===== src/rtl/pdm_cic_pkg.sv =====
// ============================================================================
// Module  : pdm_cic_pkg
// Brief   : Shared constants, width helper and warm-up state type for the
//           PDM-to-PCM CIC decimator.
// Revision: 1.0 - initial release
// ============================================================================
`default_nettype none

package pdm_cic_pkg;

   localparam int CIC_ORDER        = 2;
   localparam int DEC_LOG2_DEFAULT = 5;

   // One guard bit above the CIC gain R^ORDER so the full-scale value fits.
   function automatic int cic_width(input int dec_log2);
      return CIC_ORDER * dec_log2 + 1;
   endfunction

   typedef enum logic [1:0] {
      WARM0 = 2'd0,
      WARM1 = 2'd1,
      RUN   = 2'd2
   } warm_state_e;

endpackage

`default_nettype wire


===== src/rtl/pdm_cic_integrator.sv =====
// ============================================================================
// Module  : cic_integrator
// Brief   : W-bit modulo accumulator, one integrator stage of the CIC.
// Revision: 1.0 - initial release
// ============================================================================
`default_nettype none

module cic_integrator #(
   parameter int W = 11
) (
   input  logic         clk,
   input  logic         rst_n,
   input  logic [W-1:0] din_i,
   output logic [W-1:0] acc_o
);

   logic [W-1:0] acc_q;

   // Overflow wraps on purpose; the comb stages cancel it.
   always_ff @(posedge clk or negedge rst_n) begin
      if (!rst_n) acc_q <= '0;
      else        acc_q <= acc_q + din_i;
   end

   assign acc_o = acc_q;

endmodule

`default_nettype wire


===== src/rtl/pdm_cic_decimator.sv =====
// ============================================================================
// Module  : pdm_cic_decimator
// Brief   : Second-order CIC decimator, 1-bit PDM in, unsigned OUT_W-bit
//           samples out with a valid strobe every 2^DEC_LOG2 clocks.
// Revision: 1.0 - initial release
// ============================================================================
`default_nettype none

module pdm_cic_decimator
   import pdm_cic_pkg::*;
#(
   parameter int DEC_LOG2 = DEC_LOG2_DEFAULT,
   parameter int OUT_W    = 8
) (
   input  logic             clk,
   input  logic             rst_n,
   input  logic             pdm_in,
   output logic [OUT_W-1:0] sample,
   output logic             sample_valid
);

   localparam int             W       = cic_width(DEC_LOG2);
   localparam int             R       = 1 << DEC_LOG2;
   localparam int             SHIFT   = 2 * DEC_LOG2 - OUT_W;
   localparam logic [W-1:0]   SAT_MAX = W'(R * R - 1);

   logic [W-1:0]        i1_w;
   logic [W-1:0]        i2_w;
   logic [W-1:0]        c1_w;
   logic [W-1:0]        c2_w;
   logic [W-1:0]        sat_w;
   logic                event_w;

   logic [DEC_LOG2-1:0] phase_q;
   logic [W-1:0]        d1_q;
   logic [W-1:0]        d2_q;
   logic [OUT_W-1:0]    sample_q;
   logic                valid_q;
   warm_state_e         state_q;

   cic_integrator #(.W(W)) u_int1 (
      .clk   (clk),
      .rst_n (rst_n),
      .din_i ({{(W-1){1'b0}}, pdm_in}),
      .acc_o (i1_w)
   );

   cic_integrator #(.W(W)) u_int2 (
      .clk   (clk),
      .rst_n (rst_n),
      .din_i (i1_w),
      .acc_o (i2_w)
   );

   assign event_w = &phase_q;
   assign c1_w    = i2_w - d1_q;
   assign c2_w    = c1_w - d2_q;
   // Full-scale input gives exactly R*R, which would alias to zero after the shift.
   assign sat_w   = (c2_w > SAT_MAX) ? SAT_MAX : c2_w;

   always_ff @(posedge clk or negedge rst_n) begin
      if (!rst_n) begin
         phase_q  <= '0;
         d1_q     <= '0;
         d2_q     <= '0;
         sample_q <= '0;
         valid_q  <= 1'b0;
         state_q  <= WARM0;
      end else begin
         phase_q <= phase_q + DEC_LOG2'(1);
         valid_q <= 1'b0;
         if (event_w) begin
            d1_q     <= i2_w;
            d2_q     <= c1_w;
            sample_q <= OUT_W'(sat_w >> SHIFT);
            case (state_q)
               WARM0:   state_q <= WARM1;
               WARM1:   state_q <= RUN;
               default: begin
                  state_q <= RUN;
                  valid_q <= 1'b1;
               end
            endcase
         end
      end
   end

   assign sample       = sample_q;
   assign sample_valid = valid_q;

endmodule

`default_nettype wire

===== config.mk =====
export PLATFORM = asap7
export DESIGN_NAME = pdm_cic_decimator
export DESIGN_NICKNAME = d
export VERILOG_FILES = /design/src/rtl/pdm_cic_pkg.sv /design/src/rtl/pdm_cic_integrator.sv /design/src/rtl/pdm_cic_decimator.sv
export SDC_FILE = /design/constraint.sdc
export NUM_CORES = 1
export LEC_CHECK = 0
export ABC_CLOCK_PERIOD_IN_PS = 430
export BUFFER_PORTS_ARGS = -buffer_cell BUFx2_ASAP7_75t_R
export CAP_MARGIN = 20
export CELL_PAD_IN_SITES_DETAIL_PLACEMENT = 2
export CELL_PAD_IN_SITES_GLOBAL_PLACEMENT = 2
export CORE_MARGIN = 1
export CORE_UTILIZATION = 44
export CORNER = BC
export DETAILED_ROUTE_END_ITERATION = 7
export PLACE_DENSITY_LB_ADDON = 0.1
export SYNTH_ARGS = -nofsm -noshare
export SYNTH_HDL_FRONTEND = slang
export SYNTH_SLANG_ARGS = --single-unit
export TNS_END_PERCENT = 100

===== constraint.sdc =====
# times in ps, capacitances in fF
create_clock -name clk -period 430 [get_ports clk]
set_input_delay 21.5 -clock clk [delete_from_list [all_inputs] [get_ports clk]]
set_output_delay 21.5 -clock clk [all_outputs]
set_load 2 [all_outputs]

==> flow_summary.toml, run 1 <==
[outcome]
outcome = "completed"

[drt]
antenna_left = 0
drt_first_pass_iters = 4
wl_per_cell_um = 1.822
drt_wl_total_um = 995
drc = 0
viasPerCell = 6.410
vias = 3500
drtIter0Drc = 83

[timing]
period_needed_ps = 412.6
maxSlewHeadroom_pct = 36.50
max_freq_mhz = 2424
worst_slew_pin_slew_ps = 203.2
tns_ps = 0
slew_viol_final = 0
setup_viol = 0
hold_viol = 0
post-route-period-util_pct = 95.95
fin_skew_ps = 2.926
rsz0062_at_grt = "false"

[synth]
synth_area_leaders = "DFFASRHQNx1 40%, XNOR2x2 7.5%, XOR2x2 6.4%"
synth_commonest_cells = "60 x DFFASRHQNx1, 43 x INVx1, 28 x AND2x2"
synth_ff_type = "DFFASRHQNx1"
yosysTopAreaCell = "DFFASRHQNx1"
ys_warn_count = 1
syn_area_um2 = 57.53
synthAdderAreaFrac_pct = 6.817
synthDominantCellAreaShare_pct = 39.53
synth_xor_area_share_pct = 13.94
synth-seq-area-share_pct = 39.53
synth_compound_area_share_pct = 17.49
synth.distinct_cells = 40
async_flop_share_pct = 100.0
yosysMostFrequentCell = "DFFASRHQNx1"
syn_inst = 383
synth-seq-cells = 60
avgSynthCellArea_um2 = 0.1502
synthSimpleGateAreaFrac_pct = 16.73
synth_comb_area_leader = "compound AO/OA/AOI/OAI gates"

[placement]
place.gp.congestion = 0.5160
dp_hpwl_um = 734.5
portBuffers = 11

[setup_path]
timing.critical_path.cells = "INVx1 > AND2x2 > FAx1 > XOR2x2 > XNOR2x2 > FAx1 > INVx1 > OA211x2 > OR4x1 > AO32x1 > OR3x1 > OA211x2 > OR4x1 > NAND2x1 > OA31x2"
worst_ep_required_time_ps = 463
slowest_delay_ps = 47
cp-start-kind = "flop"
crit_type = "reg2reg"
cp_num_buf_inv = 2
cp_max_fo = 3
crit_family = "simple AND/OR/NAND/NOR gates"
crit_arrival_ps = 445
crit_slowest_cell = "DFFASRHQNx1"
end_kind = "flop"

[floorplanning]
die_w_um = 13.43
core_um2 = 129.2
ios = 12
fp.dieH_um = 13.43
die_area_um2 = 180.5
fp-row-count = 42
start_util_pct = 44.53

[cells_and_area]
register_area_um2 = 22.74
drive_above_1_share_pct = 40.69
antennaDiodeCount = 0
nNetsFinal = 467
area_growth_pct = 12.34
multiInputGateArea_um2 = 31.62
n_fill_cell = 847

[clocking]
clockBufferDepth = 2
h-tree-depth = 3
clock_latency_ps = 46
clock-sinks = 60
clk_pin_slew_ps = 16
cts_root_buf = "BUFx4"
cts_setup_buffers = 0
numCtsBuffers = 9
cts_tree = "done"

[job]
cap_violations = 0

[grt]
grtUsageTotal_pct = 7.358
grt_pass1_wl_um = 1702
grt_max_degree = 61
grt_pass1_vias = 3638
grt_remaining_overflow = 0

[hold_path]
min_path_type = "in2reg"
-- metrics by stage --
| step | worst slack, ps | instances | util (%) | hold WS [ps] | instance area [um^2] |
|---|---|---|---|---|---|
| 5_1_grt | 3.272 | 546 | 50.02 | 0.8279 | 64.63 |
| 6_report | 17.41 | 546 | 50.02 | 3.877 | 64.63 |
| 4_1_cts | 15.58 | 546 | 50.02 | 2.092 | 64.63 |
| 3_5_place_dp | 19.71 | 529 | 48.58 | 40.76 | 62.77 |
| 3_3_place_gp | 26.00 | 529 | 48.58 | 39.40 | 62.77 |
| 2_1_floorplan | 21.43 | 442 | - | 4.597 | 60.11 |
-- cells in the final DEF, fill, tap and decap left out, types with 3 or more instances in the layout --
master,count
NAND2x1,20
AO21x1,18
OA21x2,19
AND2x2,28
OA211x2,4
TIEHIx1,60
MAJx2,19
XOR2x2,23
OR4x1,6
BUFx2,13
NOR2x1,7
OAI21x1,9
AND3x1,7
OA22x2,9
BUFx4,9
DFFASRHQNx1,60
XNOR2x2,27
BUFx3,4
INVx1,43
OR2x2,10
AOI211x1,3
FAx1,7
OA31x2,3
INVx3,4
OR3x1,19
AOI21x1,3
OR3x2,3
AND4x1,3
-- flip-flops by register name, indices dropped and copies added (netlist names) --
signal,count
d1_q,11
u_int2.acc_o,11
sample,8
sample_valid,1
u_int1.acc_o,11
d2_q,11
phase_q,5
state_q,2
-- cells by family after synthesis --
family                   after synthesis
AO/OA/AOI/OAI                         81
AND/OR/NAND/NOR                      106
other                                  1
XOR/XNOR                              50
flip-flops                            60
adder cells (fa/ha/maj)               26
buffers and inverters                 59
-- routing by layer --
| layer | GRT usage [%] | vias up | wire (um) |
|---|---|---|---|
| M1 | - | 1362 | - |
| M2 | 16.29 | 2059 | 425 |
| M3 | 15.63 | 65 | 525 |
| M4 | 1.487 | 14 | 28 |
| M5 | 2.367 | 0 | 17 |
| M6 | 0 | 0 | 0 |
| M7 | 0 | - | 0 |
-- final cells by class --
class / count / share of cell area, %
clock buffer: 13 / 2.436
clock inverter: 3 / 0.3384
inverter: 47 / 3.361
multi-input combinational: 263 / 48.93
sequential: 60 / 35.19
tap: 84 / 3.790
tie: 60 / 4.060
timing repair buffer: 16 / 1.895
-- final timing paths --
path / endpoint / start / slack (ps) / cells after the start
min: u_int1.acc_o[0] / pdm_in / 4 / 3
max reg2reg: sample[7] / d1_q[0] / 17 / 15
min reg2reg: state_q[1] / state_q[0] / 39 / 1
max: sample[7] / d1_q[0] / 17 / 15
min in group asynchronous: d2_q[10] / rst_n / 13 / 1
max in group asynchronous: d1_q[0] / rst_n / 375 / 1
-- repair_timing --
item                                    CTS  global route
hold buffers                              1             0
gates resized for setup                   0             0
hold endpoints to repair                  1             0
endpoints found under the setup margin    0             0
-- worst register-to-register path: stages, from the launching register on --
cell         delay, ps
DFFASRHQNx1         47
INVx1               11
AND2x2              18
FAx1                20
XOR2x2              30
XNOR2x2             28
FAx1                35
INVx1               15
OA211x2             25
OR4x1               31
AO32x1              24
OR3x1               24
OA211x2             32
OR4x1               29
NAND2x1             12
OA31x2              20
Power of run 1 is left out: the tool's default activity adds up to more than one toggle a clock period on the data nets, which glitch-free logic cannot reach.
==> inputs of run 2 (changes only) <==
==> constraint.sdc (replaced) <==
# times in ps, capacitances in fF
create_clock -name clk -period 430 [get_ports clk]
set_input_delay 64.5 -clock clk [delete_from_list [all_inputs] [get_ports clk]]
set_output_delay 64.5 -clock clk [all_outputs]
set_load 2 [all_outputs]
==> flow_summary.toml, run 2 (synthesis gave the netlist of run 1 again) <==
[timing]
slew_viol_final = 0
period_needed_ps = 412.5
max_freq_mhz = 2424
setup_viol = 0
hold_viol = 0
rsz0062_at_grt = "false"
fin_skew_ps = 2.949
post-route-period-util_pct = 95.92
tns_ps = 0
worst_slew_pin_slew_ps = 203.3
maxSlewHeadroom_pct = 36.47

[drt]
wl_m3_um = 525
vias = 3501
drt_first_pass_iters = 4
m4_length_um = 28
wl_per_cell_um = 1.826
m2_length_um = 424
drtIter0Drc = 82
drt_wl_total_um = 995
viasPerCell = 6.424
drc = 0
antenna_left = 0

[setup_path]
cp_num_buf_inv = 2
crit_family = "simple AND/OR/NAND/NOR gates"
crit_type = "reg2reg"
cp_max_fo = 3
cp-start-kind = "flop"
crit_arrival_ps = 445
end_kind = "flop"
worst_ep_required_time_ps = 463
timing.critical_path.cells = "INVx1 > AND2x2 > FAx1 > XOR2x2 > XNOR2x2 > FAx1 > INVx1 > OA211x2 > OR4x1 > AO32x1 > OR3x1 > OA211x2 > OR4x1 > NAND2x1 > OA31x2"
crit_slowest_cell = "DFFASRHQNx1"
slowest_delay_ps = 47

[clocking]
cts_root_buf = "BUFx4"
clk_pin_slew_ps = 16
h-tree-depth = 3
cts_tree = "done"
clockBufferDepth = 2
ctsHoldBuffers = 0
numCtsBuffers = 9
ctsResizeCount = 0
clock-sinks = 60
cts_setup_buffers = 0
clock_latency_ps = 46

[cells_and_area]
area_growth_pct = 12.21
n_fill_cell = 847
drive_above_1_share_pct = 40.56
layout_common_cells = "60 x DFFASRHQNx1, 60 x TIEHIx1, 43 x INVx1, 28 x AND2x2, 27 x XNOR2x2"
antennaDiodeCount = 0
nNetsFinal = 466

[grt]
grt_pass1_wl_um = 1702
grt_pass1_vias = 3631
grt_max_degree = 61
grt_remaining_overflow = 0
grtUsageTotal_pct = 7.358

[placement]
portBuffers = 11
place.gp.congestion = 0.5160
dp_hpwl_um = 734.5

[floorplanning]
die_w_um = 13.43
ios = 12
fp.dieH_um = 13.43
fp-row-count = 42
die_area_um2 = 180.5
start_util_pct = 44.53
core_um2 = 129.2

[job]
cap_violations = 0

[outcome]
outcome = "completed"

[hold_path]
min_path_type = "in2reg"
==> run 2: through the flow <==
stage / util (%) / worst slack [ps] / cell area, um^2 / hold slack, ps / cells
floorplan: - / 21.43 / 60.11 / 38.05 / 442
global placement: 48.58 / 26.00 / 62.77 / 39.40 / 529
detailed placement: 48.58 / 19.71 / 62.77 / 40.76 / 529
CTS: 49.97 / 15.58 / 64.56 / 33.79 / 545
global route: 49.97 / 3.171 / 64.56 / 31.98 / 545
finish: 49.97 / 17.53 / 64.56 / 35.14 / 545
==> run 2: final timing paths <==
check / cells after the start / from / end / slack, ps
min: 2 / pdm_in / u_int1.acc_o[0] / 35
max: 15 / d1_q[0] / sample[7] / 18
max reg2reg: 15 / d1_q[0] / sample[7] / 18
min reg2reg: 1 / state_q[0] / state_q[1] / 39
min in group asynchronous: 1 / rst_n / d2_q[10] / 56
max in group asynchronous: 1 / rst_n / d1_q[2] / 332
==> run 2: final cells by class <==
| class | instances | area, um^2 | share of cell area (%) |
|---|---|---|---|
| clock buffer | 13 | 1.575 | 2.439 |
| clock inverter | 3 | 0.2187 | 0.3388 |
| inverter | 47 | 2.172 | 3.365 |
| multi-input combinational | 263 | 31.62 | 48.98 |
| sequential | 60 | 22.74 | 35.23 |
| tap | 84 | 2.449 | 3.794 |
| tie | 60 | 2.624 | 4.065 |
| timing repair buffer | 15 | 1.152 | 1.784 |
==> run 2: routing by layer <==
layer,part of all wire [%],up-vias,GRT usage [%]
M3,53,64,15.59
M7,0,-,0
M1,-,1360,-
M6,0,0,0
M5,1.7,0,2.367
M4,2.8,14,1.464
M2,43,2063,16.36
Power of run 2 is left out for the same reason.
==> inputs of run 3 (changes only) <==
--- a/config.mk
+++ b/config.mk
@@ -17,5 +17,7 @@
 export PLACE_DENSITY_LB_ADDON = 0.1
 export SYNTH_ARGS = -nofsm -noshare
 export SYNTH_HDL_FRONTEND = slang
+export SYNTH_HIERARCHICAL = 1
+export SYNTH_MINIMUM_KEEP_SIZE = 0
 export SYNTH_SLANG_ARGS = --single-unit
 export TNS_END_PERCENT = 100
==> flow_summary.toml, run 3 <==
[synth]
synth_ff_type = "DFFASRHQNx1"
synth-seq-cells = 60
synth-seq-area-share_pct = 33.07
yosysMostFrequentCell = "DFFASRHQNx1"
synth_commonest_cells = "60 x DFFASRHQNx1, 45 x XNOR2x2, 38 x INVx1"
avgSynthCellArea_um2 = 0.1445
syn_inst = 476
synth.distinct_cells = 45
synth_area_leaders = "DFFASRHQNx1 33%, XNOR2x2 10%, XOR2x2 4.9%"
synthDominantCellAreaShare_pct = 33.07
yosysTopAreaCell = "DFFASRHQNx1"
syn_area_um2 = 68.77
ys_warn_count = 34
async_flop_share_pct = 100.0

[setup_path]
r2r-end = "sample[2]"
end_kind = "flop"
r2r_cells = 16
regToRegStartpoint = "u_int2/acc_o[0]"
timing.critical_path.cells = "INVx3 > NOR2x1 > FAx1 > BUFx3 > MAJx2 > FAx1 > FAx1 > INVx1 > AND4x1 > NOR3x1 > OR4x1 > AND4x1 > OA21x2 > OA21x2 > XNOR2x2 > AOI22x1"
cp_max_fo = 7
critPathLaunch = "u_int2/acc_o[0]"
crit_arrival_ps = 452
crit_slowest_cell = "DFFASRHQNx1"
critPathMostFrequentCell = "FAx1"
cp-start-kind = "flop"
r2r_slack_ps = 9
crit_type = "reg2reg"
slowest_delay_ps = 51
worst_ep_required_time_ps = 461

[clocking]
clockBufferDepth = 2
ctsHoldBuffers = 0
clock-sinks = 60
clock_latency_ps = 47
clk_pin_slew_ps = 17
h-tree-depth = 3
cts_setup_buffers = 0
cts_root_buf = "BUFx4"
ctsResizeCount = 0
numCtsBuffers = 9
cts_tree = "done"

[grt]
grtUsageTotal_pct = 7.480
grt_remaining_overflow = 0
grt_pass1_wl_um = 2048
grt_max_degree = 61
grt_pass1_vias = 4384

[drt]
wl_m3_um = 699
m4_length_um = 37
wl_per_cell_um = 1.818
vias = 4337
viasPerCell = 6.378
antenna_left = 0
m2_length_um = 476
drt_first_pass_iters = 3
drc = 0
drtIter0Drc = 156
drt_wl_total_um = 1236

[timing]
hold_viol = 0
fin_skew_ps = 3.438
slew_viol_final = 0
max_freq_mhz = 2377
worst_slew_pin_slew_ps = 220.7
tns_ps = 0
post-route-period-util_pct = 97.83
period_needed_ps = 420.7
hold_slack_ps = 35.63
setup_viol = 0
maxSlewHeadroom_pct = 31.03

[hold_path]
whs_endpoint = "u_int1/acc_o[0]"
hold_start = "pdm_in"
hold_depth = 2
min_path_type = "in2reg"

[floorplanning]
die_area_um2 = 210.3
start_util_pct = 44.39
core_um2 = 154.9
die_w_um = 14.50
fp-row-count = 46
ios = 12
fp.dieH_um = 14.50

[cells_and_area]
layout_common_cells = "60 x DFFASRHQNx1, 60 x TIEHIx1, 45 x XNOR2x2, 38 x INVx1"
multiInputGateArea_um2 = 41.68
register_area_um2 = 22.74
drive_above_1_share_pct = 41.33
antennaDiodeCount = 0
final_cells = 680
finish.instance_area_um2 = 77.96
nNetsFinal = 592
area_growth_pct = 13.36
n_fill_cell = 1033

[placement]
portBuffers = 11
dp_cells = 656
dp_hpwl_um = 922.2
place_area_um2 = 75.04
place.gp.congestion = 0.5334

[job]
cap_violations = 0

[outcome]
outcome = "completed"
## run 3: cell types whose count changed after synthesis, moves of 7 or more
| cell | previous run | this run |
|---|---|---|
| XNOR2x1 | 0 | 7 |
| OR3x1 | 19 | 9 |
| NOR2x1 | 7 | 20 |
| OA22x2 | 9 | 0 |
| OA211x2 | 4 | 18 |
| AOI22x1 | 0 | 11 |
| OR2x2 | 10 | 17 |
| XNOR2x2 | 27 | 45 |
| AO21x1 | 18 | 26 |
## run 3: how the worst max path moves through the flow
stage / to / slack, ps
finish: sample[2] / 9
global route: sample[1] / -7
global placement: sample[4] / 18
CTS: sample[1] / 11
floorplan: sample[7] / 26
detailed placement: sample[5] / 14
## run 3: area by class of cell
type | count | area share (%)
multi-input combinational | 344 | 53.47
timing repair buffer | 26 | 2.712
inverter | 52 | 3.366
sequential | 60 | 29.18
tie | 91 | 5.106
clock buffer | 14 | 2.600
clock inverter | 1 | 0.1309
tap | 92 | 3.441
## run 3: cell families after synthesis
family                     after synthesis  share of synthesized area, %
AOI/OAI and AO/OA                      109                         19.65
xor gates and xnor gates                73                         17.17
adders and majority gates               23                         4.918
buffers and inverters                   68                         6.063
DFF                                     60                         33.07
other                                    4                        0.2544
and+or+nand+nor                        139                         18.87
## run 3: worst max-delay path, delay by kind of cell, from the launching register on
| family | cells | cell delay, ps |
|---|---|---|
| fa+ha+maj | 4 | 124 |
| simple gates | 5 | 94 |
| compound gates | 3 | 52 |
| flops | 1 | 51 |
| buf+inv | 3 | 49 |
| xor+xnor | 1 | 31 |
## run 3: per-stage QoR
stage	worst slack (ps)	util, %
2_1_floorplan	26.05	-
3_3_place_gp	18.00	48.44
3_5_place_dp	14.10	48.44
4_1_cts	11.07	49.81
5_1_grt	-7.166	50.32
6_report	9.340	50.32
## run 3: layer usage
metal	share of wire (%)	up-vias	GRT usage (%)
M1	-	1717	-
M2	39	2519	15.40
M3	57	85	17.03
M4	3.0	16	1.358
M5	1.8	0	2.203
M6	0	0	0
M7	0	-	0
Power of run 3 is left out for the same reason.
